$ cat src/rtl/tlc_sensor_if.sv
// tlc_sensor_if: raw loop-sensor inputs and qualified presence/arrival outputs for the sensor conditioner.
interface tlc_sensor_if;
    logic raw_x;
    logic raw_y;
    logic x;
    logic y;
    logic x_arr;
    logic y_arr;
    modport master (output raw_x, raw_y, input x, y, x_arr, y_arr);
    modport slave (input raw_x, raw_y, output x, y, x_arr, y_arr);
endinterface

$ cat src/rtl/tlc_sensor_conditioner.sv
// tlc_sensor_conditioner: synchronizes, debounces and hold-extends two independent loop-sensor channels.
module tlc_sensor_conditioner #(
    parameter int DEBOUNCE_CYCLES = 4,
    parameter int HOLD_CYCLES = 8
) (
    input logic clk,
    input logic reset,
    tlc_sensor_if.slave sif
);
    typedef enum logic [1:0] {IDLE, ARM, PRESENT, HOLD} state_t;
    localparam logic [7:0] DB_LAST = 8'(DEBOUNCE_CYCLES - 1);
    localparam logic [7:0] HOLD_LAST = 8'(HOLD_CYCLES - 1);
    logic [1:0] raw;
    logic [1:0] pres;
    logic [1:0] arr;
    assign raw = {sif.raw_y, sif.raw_x};
    assign sif.x = pres[0];
    assign sif.y = pres[1];
    assign sif.x_arr = arr[0];
    assign sif.y_arr = arr[1];
    for (genvar i = 0; i < 2; i++) begin : g_ch
        state_t st, nx;
        logic [7:0] cnt, cnt_n;
        logic s1, s2, p, a;
        always_comb begin
            nx = IDLE;
            cnt_n = '0;
            case (st)
                IDLE: begin
                    nx = s2 ? ARM : IDLE;
                    cnt_n = s2 ? 8'd1 : 8'd0;
                end
                ARM: begin
                    nx = !s2 ? IDLE : (cnt == DB_LAST) ? PRESENT : ARM;
                    cnt_n = (s2 && cnt != DB_LAST) ? cnt + 8'd1 : 8'd0;
                end
                PRESENT: begin
                    nx = s2 ? PRESENT : HOLD;
                    cnt_n = s2 ? 8'd0 : 8'd1;
                end
                HOLD: begin
                    nx = s2 ? PRESENT : (cnt == HOLD_LAST) ? IDLE : HOLD;
                    cnt_n = (!s2 && cnt != HOLD_LAST) ? cnt + 8'd1 : 8'd0;
                end
                default: begin
                    nx = IDLE;
                    cnt_n = '0;
                end
            endcase
        end
        // outputs are registered from the next-state decode so they align with the state change
        always_ff @(posedge clk) begin
            if (!reset) begin
                s1 <= 1'b0;
                s2 <= 1'b0;
                st <= IDLE;
                cnt <= '0;
                p <= 1'b0;
                a <= 1'b0;
            end else begin
                s1 <= raw[i];
                s2 <= s1;
                st <= nx;
                cnt <= cnt_n;
                p <= (nx == PRESENT) || (nx == HOLD);
                a <= (st == ARM) && (nx == PRESENT);
            end
        end
        assign pres[i] = p;
        assign arr[i] = a;
    end
endmodule

$ cat src/flat_wrapper.sv
// flat-port wrapper written by rule: the top's interface ports become plain ports
module tlc_sensor_conditioner_flat 
#(
    parameter int DEBOUNCE_CYCLES = 4,
    parameter int HOLD_CYCLES = 8
)
  (clk, reset, sif_raw_x, sif_raw_y, sif_x, sif_y, sif_x_arr, sif_y_arr);
  tlc_sensor_if sif_i ();
  input logic clk;
  input logic reset;
  input wire logic [$bits(sif_i.raw_x)-1:0] sif_raw_x;
  input wire logic [$bits(sif_i.raw_y)-1:0] sif_raw_y;
  output wire logic [$bits(sif_i.x)-1:0] sif_x;
  output wire logic [$bits(sif_i.y)-1:0] sif_y;
  output wire logic [$bits(sif_i.x_arr)-1:0] sif_x_arr;
  output wire logic [$bits(sif_i.y_arr)-1:0] sif_y_arr;
  assign sif_i.raw_x = sif_raw_x;
  assign sif_i.raw_y = sif_raw_y;
  assign sif_x = sif_i.x;
  assign sif_y = sif_i.y;
  assign sif_x_arr = sif_i.x_arr;
  assign sif_y_arr = sif_i.y_arr;
  tlc_sensor_conditioner #(.DEBOUNCE_CYCLES(DEBOUNCE_CYCLES), .HOLD_CYCLES(HOLD_CYCLES)) u_core (.clk(clk), .reset(reset), .sif(sif_i));
endmodule
$ cat config.mk
export PLATFORM = ihp-sg13g2
export DESIGN_NAME = tlc_sensor_conditioner_flat
export DESIGN_NICKNAME = d
export VERILOG_FILES = /design/src/rtl/tlc_sensor_if.sv /design/src/rtl/tlc_sensor_conditioner.sv /design/src/flat_wrapper.sv
export SDC_FILE = /design/constraint.sdc
export NUM_CORES = 1
export LEC_CHECK = 0
export BUFFER_PORTS_ARGS = -buffer_cell sg13g2_buf_4
export CAP_MARGIN = 10
export CORE_MARGIN = 17
export CORE_UTILIZATION = 27
export CTS_CLUSTER_DIAMETER = 40
export CTS_CLUSTER_SIZE = 5
export DETAILED_ROUTE_END_ITERATION = 12
export SETUP_SLACK_MARGIN = 0.02
export SYNTH_ARGS = -nofsm -noshare
export SYNTH_HDL_FRONTEND = slang
export SYNTH_SLANG_ARGS = --single-unit
$ cat constraint.sdc
create_clock -name clk -period 1.2 [get_ports clk]
set_input_delay 0.06 -clock clk [delete_from_list [all_inputs] [get_ports clk]]
set_output_delay 0.06 -clock clk [all_outputs]
set_load 0.02 [all_outputs]
$ cat ihp-sg13g2_excerpts/config.mk
# Some lines of ihp-sg13g2/config.mk
# The design's config.mk overrides what is set with ?=.
export DONT_USE_CELLS += \
sg13g2_lgcp_1 \
sg13g2_sighold \
sg13g2_slgcp_1 \
sg13g2_dfrbp_2
export IO_PLACER_V ?= Metal2
export IO_PLACER_H ?= Metal3
export MIN_ROUTING_LAYER    ?= Metal2
export MAX_ROUTING_LAYER    ?= Metal5
$ cat ihp-sg13g2_excerpts/tech.lef
# Some lines of ihp-sg13g2/lef/sg13g2_tech.lef
LAYER Metal2
  TYPE ROUTING ;
  DIRECTION VERTICAL ;
  PITCH 0.48 ;
  WIDTH 0.20 ;
END Metal2
LAYER Metal3
  TYPE ROUTING ;
  DIRECTION HORIZONTAL ;
  PITCH 0.42 ;
  WIDTH 0.20 ;
END Metal3
LAYER Metal4
  TYPE ROUTING ;
  DIRECTION VERTICAL ;
  PITCH 0.48 ;
  WIDTH 0.20 ;
END Metal4
LAYER Metal5
  TYPE ROUTING ;
  DIRECTION HORIZONTAL ;
  PITCH 0.42 ;
  WIDTH 0.20 ;
END Metal5
# Some lines of ihp-sg13g2/lef/sg13g2_stdcell.lef
SITE CoreSite
  CLASS CORE ;
  SIZE 0.48 BY 3.78 ;
END CoreSite
$ cat ihp-sg13g2_excerpts/setRC.tcl
# Some lines of ihp-sg13g2/setRC.tcl
# Resistance in kohm and capacitance in pF, per um of wire. Final timing uses extracted values instead.
set_layer_rc -layer Metal2 -resistance 2.53519E-03 -capacitance 1.69121E-04
set_layer_rc -layer Metal3 -resistance 1.54329E-03 -capacitance 1.82832E-04
set_layer_rc -layer Metal4 -resistance 6.31424E-04 -capacitance 1.66454E-04
set_layer_rc -layer Metal5 -resistance 6.84051E-04 -capacitance 8.57431E-05
set_wire_rc -signal -resistance 2.07259E-03 -capacitance 1.73072E-04
set_wire_rc -clock -resistance 2.48603E-03 -capacitance 1.44812E-04
$ cat ihp-sg13g2_excerpts/cells.lib
/* Excerpt of the cell library that the flow read, with its values unchanged. Cells: for some kinds
   of gate, the type with the most total area after synthesis of the first run. Some cells of the
   worst setup path after layout of the first run are included. Delay tables are given for some arcs
   of that path, cut to the rows and columns near its slews and loads. Where several tables fit an
   arc's edges, the slowest sets its delay; tables that set no delay on this path are left out.
   Further tables are examples, with their first few index points only. Other cells, attributes and
   tables are omitted. */
/* ihp-sg13g2/lib/sg13g2_stdcell_typ_1p20V_25C.lib */
library (sg13g2_stdcell_typ_1p20V_25C) {
  delay_model : table_lookup;
  capacitive_load_unit (1,pf);
  leakage_power_unit : "1pW";
  time_unit : "1ns";
  voltage_unit : "1V";
  nom_temperature : 25;
  nom_voltage : 1.2;
  operating_conditions (sg13g2_stdcell_typ_1p20V_25C) {
    process : 1;
    temperature : 25;
    voltage : 1.2;
  }
  lu_table_template (TIMING_DELAY_7x7ds1) {
    variable_1 : input_net_transition;
    variable_2 : total_output_net_capacitance;
  }
  power_lut_template (passive_POWER_7x1ds1) {
    variable_1 : input_transition_time;
  }
  cell (sg13g2_a21o_1) {
    area : 12.7008;
    pin (X) {
      direction : "output";
      function : "((A1*A2)+B1)";
      timing () {
        related_pin : "B1";
        timing_sense : positive_unate;
        timing_type : combinational;
        when : "(A1 * !A2)";
        cell_fall (TIMING_DELAY_7x7ds1) {
          index_1 ("0.0186, 0.0966, 0.174");
          index_2 ("0.039, 0.0648");
          values ( \
            "0.190701, 0.248833", \
            "0.223801, 0.282021", \
            "0.249121, 0.307515" \
          );
        }
      }
    }
    pin (A1) {
      direction : "input";
      capacitance : 0.00271758;
    }
    pin (A2) {
      direction : "input";
      capacitance : 0.00280734;
    }
    pin (B1) {
      direction : "input";
      capacitance : 0.00263163;
    }
  }
  cell (sg13g2_and2_1) {
    area : 9.072;
    cell_leakage_power : 137.61;
    pin (X) {
      direction : "output";
      function : "(A*B)";
    }
    pin (A) {
      direction : "input";
      capacitance : 0.00254256;
    }
    pin (B) {
      direction : "input";
      capacitance : 0.00253612;
    }
  }
  cell (sg13g2_dfrbpq_1) {
    area : 48.9888;
    cell_leakage_power : 510.516;
    pin (Q) {
      direction : "output";
      function : "IQ";
      timing () {
        related_pin : "CLK";
        timing_sense : non_unate;
        timing_type : rising_edge;
        cell_rise (TIMING_DELAY_7x7ds1) {
          index_1 ("0.0186, 0.0966, 0.174");
          index_2 ("0.0234, 0.039, 0.0648");
          values ( \
            "0.221556, 0.264872, 0.336742", \
            "0.259702, 0.303134, 0.374646", \
            "0.28525, 0.328671, 0.400172" \
          );
        }
      }
    }
    pin (CLK) {
      direction : "input";
      capacitance : 0.00276968;
      internal_power () {
        rise_power (passive_POWER_7x1ds1) {
          index_1 ("0.0186, 0.0966");
          values ( \
            "0.0110468, 0.0106605" \
          );
        }
      }
    }
    pin (D) {
      direction : "input";
      capacitance : 0.00141962;
    }
    pin (RESET_B) {
      direction : "input";
      capacitance : 0.00508666;
    }
    ff (IQ,IQN) {
      clear : "RESET_B'";
      clocked_on : "CLK";
      next_state : "D";
    }
  }
  cell (sg13g2_mux2_1) {
    area : 18.144;
    cell_leakage_power : 246.339;
    pin (X) {
      direction : "output";
      function : "(!S*A0)+(S*A1)";
    }
    pin (A0) {
      direction : "input";
      capacitance : 0.00278055;
    }
    pin (A1) {
      direction : "input";
      capacitance : 0.00288461;
    }
    pin (S) {
      direction : "input";
      capacitance : 0.00505031;
    }
  }
  cell (sg13g2_nand3_1) {
    area : 9.072;
    pin (Y) {
      direction : "output";
      function : "!(A*B*C)";
      timing () {
        related_pin : "C";
        timing_sense : negative_unate;
        timing_type : combinational;
        cell_fall (TIMING_DELAY_7x7ds1) {
          index_1 ("0.0966, 0.174, 0.3294");
          index_2 ("0.001, 0.0234, 0.039");
          values ( \
            "0.0828929, 0.223763, 0.317191", \
            "0.099889, 0.250183, 0.344842", \
            "0.123249, 0.295429, 0.395541" \
          );
        }
      }
    }
    pin (A) {
      direction : "input";
      capacitance : 0.00287977;
    }
    pin (B) {
      direction : "input";
      capacitance : 0.00300949;
    }
    pin (C) {
      direction : "input";
      capacitance : 0.00297917;
    }
  }
  cell (sg13g2_nor2_1) {
    area : 7.2576;
    cell_leakage_power : 82.9235;
    pin (Y) {
      direction : "output";
      function : "!(A+B)";
    }
    pin (A) {
      direction : "input";
      capacitance : 0.00304068;
    }
    pin (B) {
      direction : "input";
      capacitance : 0.00291906;
    }
  }
  cell (sg13g2_nor2_2) {
    area : 10.8864;
    pin (Y) {
      direction : "output";
      function : "!(A+B)";
      timing () {
        related_pin : "A";
        timing_sense : negative_unate;
        timing_type : combinational;
        cell_rise (TIMING_DELAY_7x7ds1) {
          index_1 ("0.0966, 0.174");
          index_2 ("0.001, 0.0234");
          values ( \
            "0.0627281, 0.136898", \
            "0.0745904, 0.16073" \
          );
        }
      }
    }
    pin (A) {
      direction : "input";
      capacitance : 0.00580332;
    }
    pin (B) {
      direction : "input";
      capacitance : 0.00560432;
    }
  }
  cell (sg13g2_xor2_1) {
    area : 14.5152;
    cell_leakage_power : 184.817;
    pin (X) {
      direction : "output";
      function : "(A^B)";
      timing () {
        related_pin : "A";
        timing_sense : positive_unate;
        timing_type : combinational;
        when : "!B";
        cell_rise (TIMING_DELAY_7x7ds1) {
          index_1 ("0.0186, 0.0966, 0.174, 0.3294");
          index_2 ("0.001, 0.0234, 0.039");
          values ( \
            "0.0718354, 0.20564, 0.296091", \
            "0.108702, 0.241829, 0.332504", \
            "0.133612, 0.266107, 0.356604", \
            "0.170334, 0.302101, 0.392365" \
          );
        }
      }
    }
    pin (A) {
      direction : "input";
      capacitance : 0.00574527;
    }
    pin (B) {
      direction : "input";
      capacitance : 0.00513561;
    }
  }
}
# The excerpt's cells in the synthesized netlist of the first run
# synth_cell_usage
cell	n	area_um2
dfrbpq_1	26	1273.7
xor2_1	9	130.6
nor2_1	11	79.8
nor2_2	7	76.2
and2_1	6	54.4
mux2_1	3	54.4
a21o_1	3	38.1
nand3_1	4	36.3
other types (21)	52	547.9
all cells	121	2291.5

# Cell delays on the worst setup path of the routed design of the first run
# Extracted parasitics: loads include the wires, and delays are computed at the effective capacitance, not at the whole load.
# layout_path_start
kind	reg2reg
launch_clock_arrival_ns	0.1920
# layout_arcs
cell	arc	edges	input_wire_delay_ns	input_slew_ns	fanout	output_load_pF	arc_delay_ns
dfrbpq_1	CLK->Q	rise->rise	0.0000	0.0470	6	0.0291	0.2512
xor2_1	A->X	rise->rise	0.0002	0.1238	2	0.0082	0.1599
nand3_1	C->Y	rise->fall	0.0001	0.0981	2	0.0079	0.1268
a21o_1	B1->X	fall->fall	0.0001	0.0920	7	0.0477	0.2408
nor2_2	A->Y	fall->rise	0.0012	0.1564	1	0.0026	0.0778
# layout_capture
arrival_ns	1.0500
t_required_ns	1.2754
path_slack_ns	0.2253

==> run_results.csv, run 1 <==
group,metric,value,unit
layout,areaGrowthSynthToFinish,14.3,%
timing,timing.final.crit_share,81.2,%
cts,post-cts-setup-buffer-count,0,
timing,max_clock_freq,1030,MHz
worst_setup_path,type_of_element_launching_the_critical_path,"register",
cts,numClockSinks,26,
worst_setup_path,critPathLaunch,"u_core.g_ch[0].st[1]$_SDFF_PN0_",
synthesis,synth_ff_type,"sg13g2_dfrbpq_1",
synthesis,synth_seq_area_share,55.6,%
power,p_per_area,622,mW/mm^2
global_routing,first_pass_grt_wire_length,4520,um
timing,worst_pin_slew,0.199,ns
flow_run,maxCapViolCount,0,
global_routing,grt_pass1_vias,830,
layout,num_antenna_cells,0,
timing,hold_violations,0,
placed_design,place.detailed.hpwl,1920,um
timing,final.min_clock_period,0.975,ns
floorplanning,placement_rows,23,
floorplanning,die_w,126,um
timing,rsz_0062_raised_after_global_routing,"false",
global_routing,gr-usage-metal4,0,%
global_routing,gr-usage-all-layers,2.60,%
worst_setup_path,cp_data_required_time,1.28,ns
routing,1st_iter_drt_viols,46,
routing,avgViaCountPerCell,5.04,
placed_design,gp_routability_congestion,0.452,
cts,cts_hold_repair.buffers,0,
synthesis,synth_compound_gate_area_share,6.02,%
cts,clk_latency_worst_skew_pair,0.20,ns
cts,cts-resized-gates,0,
timing,worst_slew_margin_rel,92.1,%
routing,post-route-drc-count,0,
hold_path,worstHoldPathType,"in2reg",
layout,register_area,0.00127,sq mm
worst_setup_path,r2r_setup_slack,0.23,ns
floorplanning,dieHeight,126,um
layout,multi_input_area,940,sq um
routing,drt_pre_antenna_iters,4,
hold_path,hold_path.startpoint,"sif_raw_y",
timing,clock-skew-final,0.00681,ns
cts,clk_pin_slew_worst_paths,0.05,ns
hold_path,min_delay_worst_endpoint,"u_core.g_ch[1].s1$_SDFF_PN0_",
global_routing,grt_start_max_net_pins,9,
global_routing,grt_antenna_before_repair,0,
power,max-vdd-ir-drop,0.00233,V
worst_setup_path,startpoint_of_the_lowest_slack_register_to_register_path,"u_core.g_ch[0].st[1]$_SDFF_PN0_",
synthesis,netlist.area_leader.share,55.6,%
status,run_status,"complete, no violations",
layout,post_route_cells_drive_above_1_share,15.2,%
synthesis,netlist_area,0.00229,sq mm
floorplanning,coreArea,0.00797,sq mm
floorplanning,die_area,0.0159,sq mm
placed_design,placement.io_buffers,7,
synthesis,syn-mean-instance-area,18.9,sq um
synthesis,synth_xor_xnor_area_share,10.1,%
global_routing,globalRoute.busiestLayer,"Metal2",
layout,nNetsFinal,162,
timing,fanout_violations,0,
timing,timing.setup.tns,0,ns
synthesis,synth_top_area_cell,"sg13g2_dfrbpq_1",
global_routing,globalRoutemetal2Util,5.85,%
timing,setup_violations,0,
routing,final_routed_wirelength_across_all_metal_layers,2590,um
synthesis,synthesis.yosys.warnings,1,
timing,hold_ws,0.0103,ns
worst_setup_path,cp.arrival,1.05,ns
routing,via_count,796,
cts,cts-buffers-inserted,5,
global_routing,globalRouteOverflowTotal,0,
synthesis,synthesis.instances,121,
synthesis,yosys.area_share.simple,22.5,%
synthesis,yosys-top-cells-area,"sg13g2_dfrbpq_1 (56%), sg13g2_xor2_1 (5.7%), sg13g2_xnor2_1 (4.4%), sg13g2_nor2_1 (3.5%), sg13g2_nor2_2 (3.3%)",
routing,drtAntennaViolNets,0,
synthesis,synthMuxAreaShare,2.38,%
cts,cts.path.max_buffers,2,
hold_path,hold_depth,2,
worst_setup_path,worst_path_fanout_max,7,
synthesis,main_combinational_cell_family_by_area_after_synthesis,"simple AND/OR/NAND/NOR gates",
cts,cts-htree-levels,2,
floorplanning,tap-cell-count,0,
cts,root_buffer,"sg13g2_buf_4",
routing,wl_per_cell,16.4,um
layout,layout.filler_cells,536,
floorplanning,floorplan.io_pins,8,
worst_setup_path,rr_worst_depth,4,
worst_setup_path,worst_setup_path_end_kind,"register",
timing,maxSlewViolCount,0,
worst_setup_path,worst_path_class_setup,"reg2reg",
worst_setup_path,critical_register_to_register_path_endpoint,"u_core.g_ch[0].cnt[4]$_SDFF_PN0_",
layout,final_core_utilization,32.9,%
synthesis,yosys-top-cells-count,"sg13g2_dfrbpq_1 (26), sg13g2_nor2_1 (11), sg13g2_xor2_1 (9)",
power,power.leakage,340,nW
synthesis,synth_seq_cells,26,
synthesis,synth_cell_type_count,29,
floorplanning,start_util,28.8,%
cts,tritoncts,"built",
synthesis,synth.most_common_cell,"sg13g2_dfrbpq_1",
global_routing,metal3_demand_to_capacity_share_in_global_routing,4.68,%
[flip-flops by register name, summed over array words and instances, names as in the netlist]
| register | cells |
|---|---|
| u_core.g_ch.cnt | 16 |
| u_core.g_ch.s1 | 2 |
| u_core.g_ch.s2 | 2 |
| u_core.g_ch.st | 4 |
| u_core.sif.x_arr | 1 |
| u_core.sif.y_arr | 1 |
[report_power, final]
group          switching [mW]  internal (mW)
Combinational          0.0374         0.0368
Clock                   0.181          0.159
Sequential             0.0168           1.20
Total                   0.235           1.39
[kinds of logic (layout without fill, tap and decap cells)]
logic type,Yosys count,in the layout
XOR/XNOR,16,16
AO/OA/AOI/OAI,12,12
buffers and inverters,8,20
other,1,26
AND/OR/NAND/NOR,55,55
multiplexers,3,3
flip-flops,26,26
[placed cells by master (no fill, tap or decap), drive strengths merged, types with 7 or more instances in the layout]
master | Yosys | final
dfrbpq | 26 | 26
tiehi | 1 | 26
nor2 | 18 | 18
buf | 2 | 12
xor2 | 9 | 9
inv | 6 | 8
nand2 | 7 | 7
xnor2 | 7 | 7
and2 | 7 | 7
[worst max-delay path, cell delays in order (launching register included)]
cell and delay [ns]:
sg13g2_dfrbpq_1 0.25, sg13g2_xor2_1 0.16, sg13g2_nand3_1 0.13, sg13g2_a21o_1 0.24, sg13g2_nor2_2 0.08
[routing by layer]
metal	routed length [um]	vias up
Metal1	-	471
Metal2	1330	323
Metal3	1230	2
Metal4	29	0
Metal5	0	-
[per-stage QoR]
step / cell area, sq um / cells / setup WS (ns) / power, mW
floorplan: 2470 / 146 / 0.291 / 1.28
global placement: 2540 / 151 / 0.226 / 1.30
detailed placement: 2540 / 151 / 0.229 / 1.30
CTS: 2620 / 158 / 0.203 / 1.64
global route: 2620 / 158 / 0.102 / 1.69
finish: 2620 / 158 / 0.225 / 1.63
[worst max path at each step]
stage	to	slack, ns	depth (start not counted)
after floorplan	u_core.g_ch[0].cnt[7]$_SDFF_PN0_	0.29	5
after global placement	u_core.g_ch[0].st[0]$_SDFF_PN0_	0.23	4
after detailed placement	u_core.g_ch[0].cnt[4]$_SDFF_PN0_	0.23	4
after CTS	u_core.g_ch[0].cnt[4]$_SDFF_PN0_	0.20	4
after global routing	u_core.g_ch[0].st[0]$_SDFF_PN0_	0.10	4
final	u_core.g_ch[0].cnt[4]$_SDFF_PN0_	0.23	4
[cell type report]
| cell class | instances | share of cell area (%) |
|---|---|---|
| clock buffer | 5 | 2.77 |
| timing repair buffer | 7 | 3.88 |
| sequential | 26 | 48.6 |
| tie | 26 | 7.20 |
| inverter | 6 | 1.25 |
| clock inverter | 2 | 0.416 |
| multi-input combinational | 86 | 35.9 |
Power figures use the tool's default switching activity.
==> run 2: changes to the inputs <==
==> constraint.sdc (replaced) <==
create_clock -name clk -period 0.95 [get_ports clk]
set_input_delay 0.0475 -clock clk [delete_from_list [all_inputs] [get_ports clk]]
set_output_delay 0.0475 -clock clk [all_outputs]
set_load 0.02 [all_outputs]
==> run_results.csv, run 2 (synthesized netlist as in run 1, its figures left out) <==
group,metric,value,unit
status,run_status,"complete, no violations",
layout,num_antenna_cells,0,
layout,largest_register,"u_core.g_ch.cnt",
power,power_switching,308,uW
power,p_per_area,751,mW/mm^2
flow_run,maxCapViolCount,0,
routing,drt_pre_antenna_iters,4,
cts,cts-htree-levels,2,
routing,final_routed_wirelength_across_all_metal_layers,3010,um
routing,wl_metal4,52,um
placed_design,placement.io_buffers,7,
routing,metal3_length,1340,um
power,power.share.clock,20.9,%
placed_design,gp_routability_congestion,0.452,
timing,timing.final.crit_share,96.4,%
timing,final.min_clock_period,0.916,ns
placed_design,pre_cts_slack,0.0150,ns
cts,cts-buffers-inserted,5,
power,seqPwrFrac,73.7,%
floorplanning,placement_rows,23,
power,sw_frac_of_total,14.8,%
worst_setup_path,cp.arrival,1.00,ns
timing,hold_violations,0,
timing,setup_violations,0,
global_routing,grt_antenna_before_repair,0,
worst_setup_path,rr_worst_depth,5,
floorplanning,start_util,28.8,%
global_routing,gr-usage-all-layers,2.96,%
worst_setup_path,worst_path_class_setup,"reg2reg",
cts,tritoncts,"built",
global_routing,grt_start_max_net_pins,9,
layout,final_common_cell,"sg13g2_tiehi",
routing,wl_metal2,1610,um
layout,design_area,0.00278,sq mm
timing,worst_slew_margin_rel,93.3,%
floorplanning,dieHeight,126,um
layout,nNetsFinal,178,
layout,areaGrowthSynthToFinish,21.1,%
timing,worst_pin_slew,0.168,ns
timing,final_critical_path_setup_slack,0.0341,ns
worst_setup_path,worst_setup_path_end_kind,"register",
timing,fanout_violations,0,
power,internal_power,1.78,mW
floorplanning,die_area,0.0159,sq mm
layout,reg.largest.list,"u_core.g_ch.cnt (16), u_core.g_ch.st (4)",
routing,1st_iter_drt_viols,37,
routing,post-route-drc-count,0,
placed_design,place.detailed.hpwl,2210,um
worst_setup_path,cp_data_required_time,1.03,ns
cts,root_buffer,"sg13g2_buf_4",
power,max-vdd-ir-drop,0.00772,V
routing,wl_per_cell,17.3,um
floorplanning,floorplan.io_pins,8,
cts,clk_pin_slew_worst_paths,0.05,ns
layout,post_route_cells_drive_above_1_share,20.7,%
timing,rsz_0062_raised_after_global_routing,"true",
routing,via_count,868,
routing,avgViaCountPerCell,4.99,
timing,max_clock_freq,1090,MHz
timing,clock-skew-final,0.00324,ns
hold_path,worstHoldPathType,"in2reg",
power,p_comb_share,5.4,%
placed_design,placedInstanceArea,0.00260,sq mm
cts,clk_latency_worst_skew_pair,0.20,ns
worst_setup_path,critical_path.cell_chain,"xor2_1, nand3_1, a21o_1, buf_2, nor2_2",
global_routing,globalRouteOverflowTotal,0,
global_routing,first_pass_grt_wire_length,5080,um
floorplanning,coreArea,0.00797,sq mm
cts,cts.path.max_buffers,2,
layout,largest_register_ffs,16,
floorplanning,tap-cell-count,0,
layout,most-common-layout-cells,"sg13g2_tiehi (26), sg13g2_dfrbpq_1 (17), sg13g2_buf_4 (12), sg13g2_buf_1 (12), sg13g2_nor2_1 (11)",
worst_setup_path,worst_path_fanout_max,5,
worst_setup_path,crit_path_max_incr_delay,0.22,ns
cts,numClockSinks,26,
worst_setup_path,cpMaxStageDelayCell,"sg13g2_dfrbpq_2",
timing,maxSlewViolCount,0,
global_routing,grt_pass1_vias,925,
hold_path,hold_depth,2,
routing,drtAntennaViolNets,0,
worst_setup_path,type_of_element_launching_the_critical_path,"register",
floorplanning,die_w,126,um
power,power.leakage,334,nW
run 2: metrics by stage:
stage          cells  power [mW]  setup TNS (ns)  hold slack (ns)  utilization, %
2_1_floorplan    146        1.62               0            0.134               -
3_3_place_gp     159        1.65               0            0.205            32.6
3_5_place_dp     159        1.65               0            0.204            32.6
4_1_cts          168        2.09               0           0.0178            34.1
5_1_grt          174        2.16          -0.190           0.0218            34.8
6_report         174        2.08               0           0.0241            34.8
run 2: final timing paths:
kind                                                    from                               end  slack [ns]
worst min register to register  u_core.g_ch[1].s1$_SDFF_PN0_      u_core.g_ch[1].s2$_SDFF_PN0_        0.27
worst max-delay path            u_core.g_ch[0].s2$_SDFF_PN0_  u_core.g_ch[0].cnt[7]$_SDFF_PN0_        0.03
worst max register to register  u_core.g_ch[0].s2$_SDFF_PN0_  u_core.g_ch[0].cnt[7]$_SDFF_PN0_        0.03
worst min-delay path                                   reset      u_core.g_ch[1].s2$_SDFF_PN0_        0.02
run 2: what timing repair did:
item,CTS,global route
gates resized for setup,2,8
setup buffers,0,6
endpoints found under the setup margin,6,17
cloned,0,0
hold endpoints to repair,2,0
hold buffers,2,0
pin swaps,0,9
run 2: layout make-up:
| class | instances | area [sq um] |
|---|---|---|
| Fill cell | 515 | 5190 |
| Sequential cell | 26 | 1290 |
| Multi-Input combinational cell | 86 | 942 |
| Timing Repair Buffer | 23 | 240 |
| Tie cell | 26 | 189 |
| Clock buffer | 5 | 72.6 |
| Inverter | 6 | 32.7 |
| Clock inverter | 2 | 10.9 |
run 2: power by group through the flow:
stage | Combinational (mW) | Clock, mW | Sequential (mW)
2_1_floorplan | 0.0664 | 0 | 1.55
3_3_place_gp | 0.100 | 0 | 1.55
3_5_place_dp | 0.101 | 0 | 1.55
4_1_cts | 0.107 | 0.455 | 1.53
5_1_grt | 0.128 | 0.491 | 1.54
6_report | 0.112 | 0.436 | 1.54
run 2: per-layer routing:
layer	global-route usage (%)	part of all wire [%]
Metal4	0	1.7
Metal3	4.66	45
Metal5	0	0
Metal2	7.52	54
run 2: worst max-delay path, delay by kind of cell, from the launching register on:
| kind | cells | cell delay, ns |
|---|---|---|
| xor+xnor | 1 | 0.14 |
| flops | 1 | 0.22 |
| simple gates | 2 | 0.17 |
| compound gates | 1 | 0.16 |
| buf+inv | 1 | 0.11 |
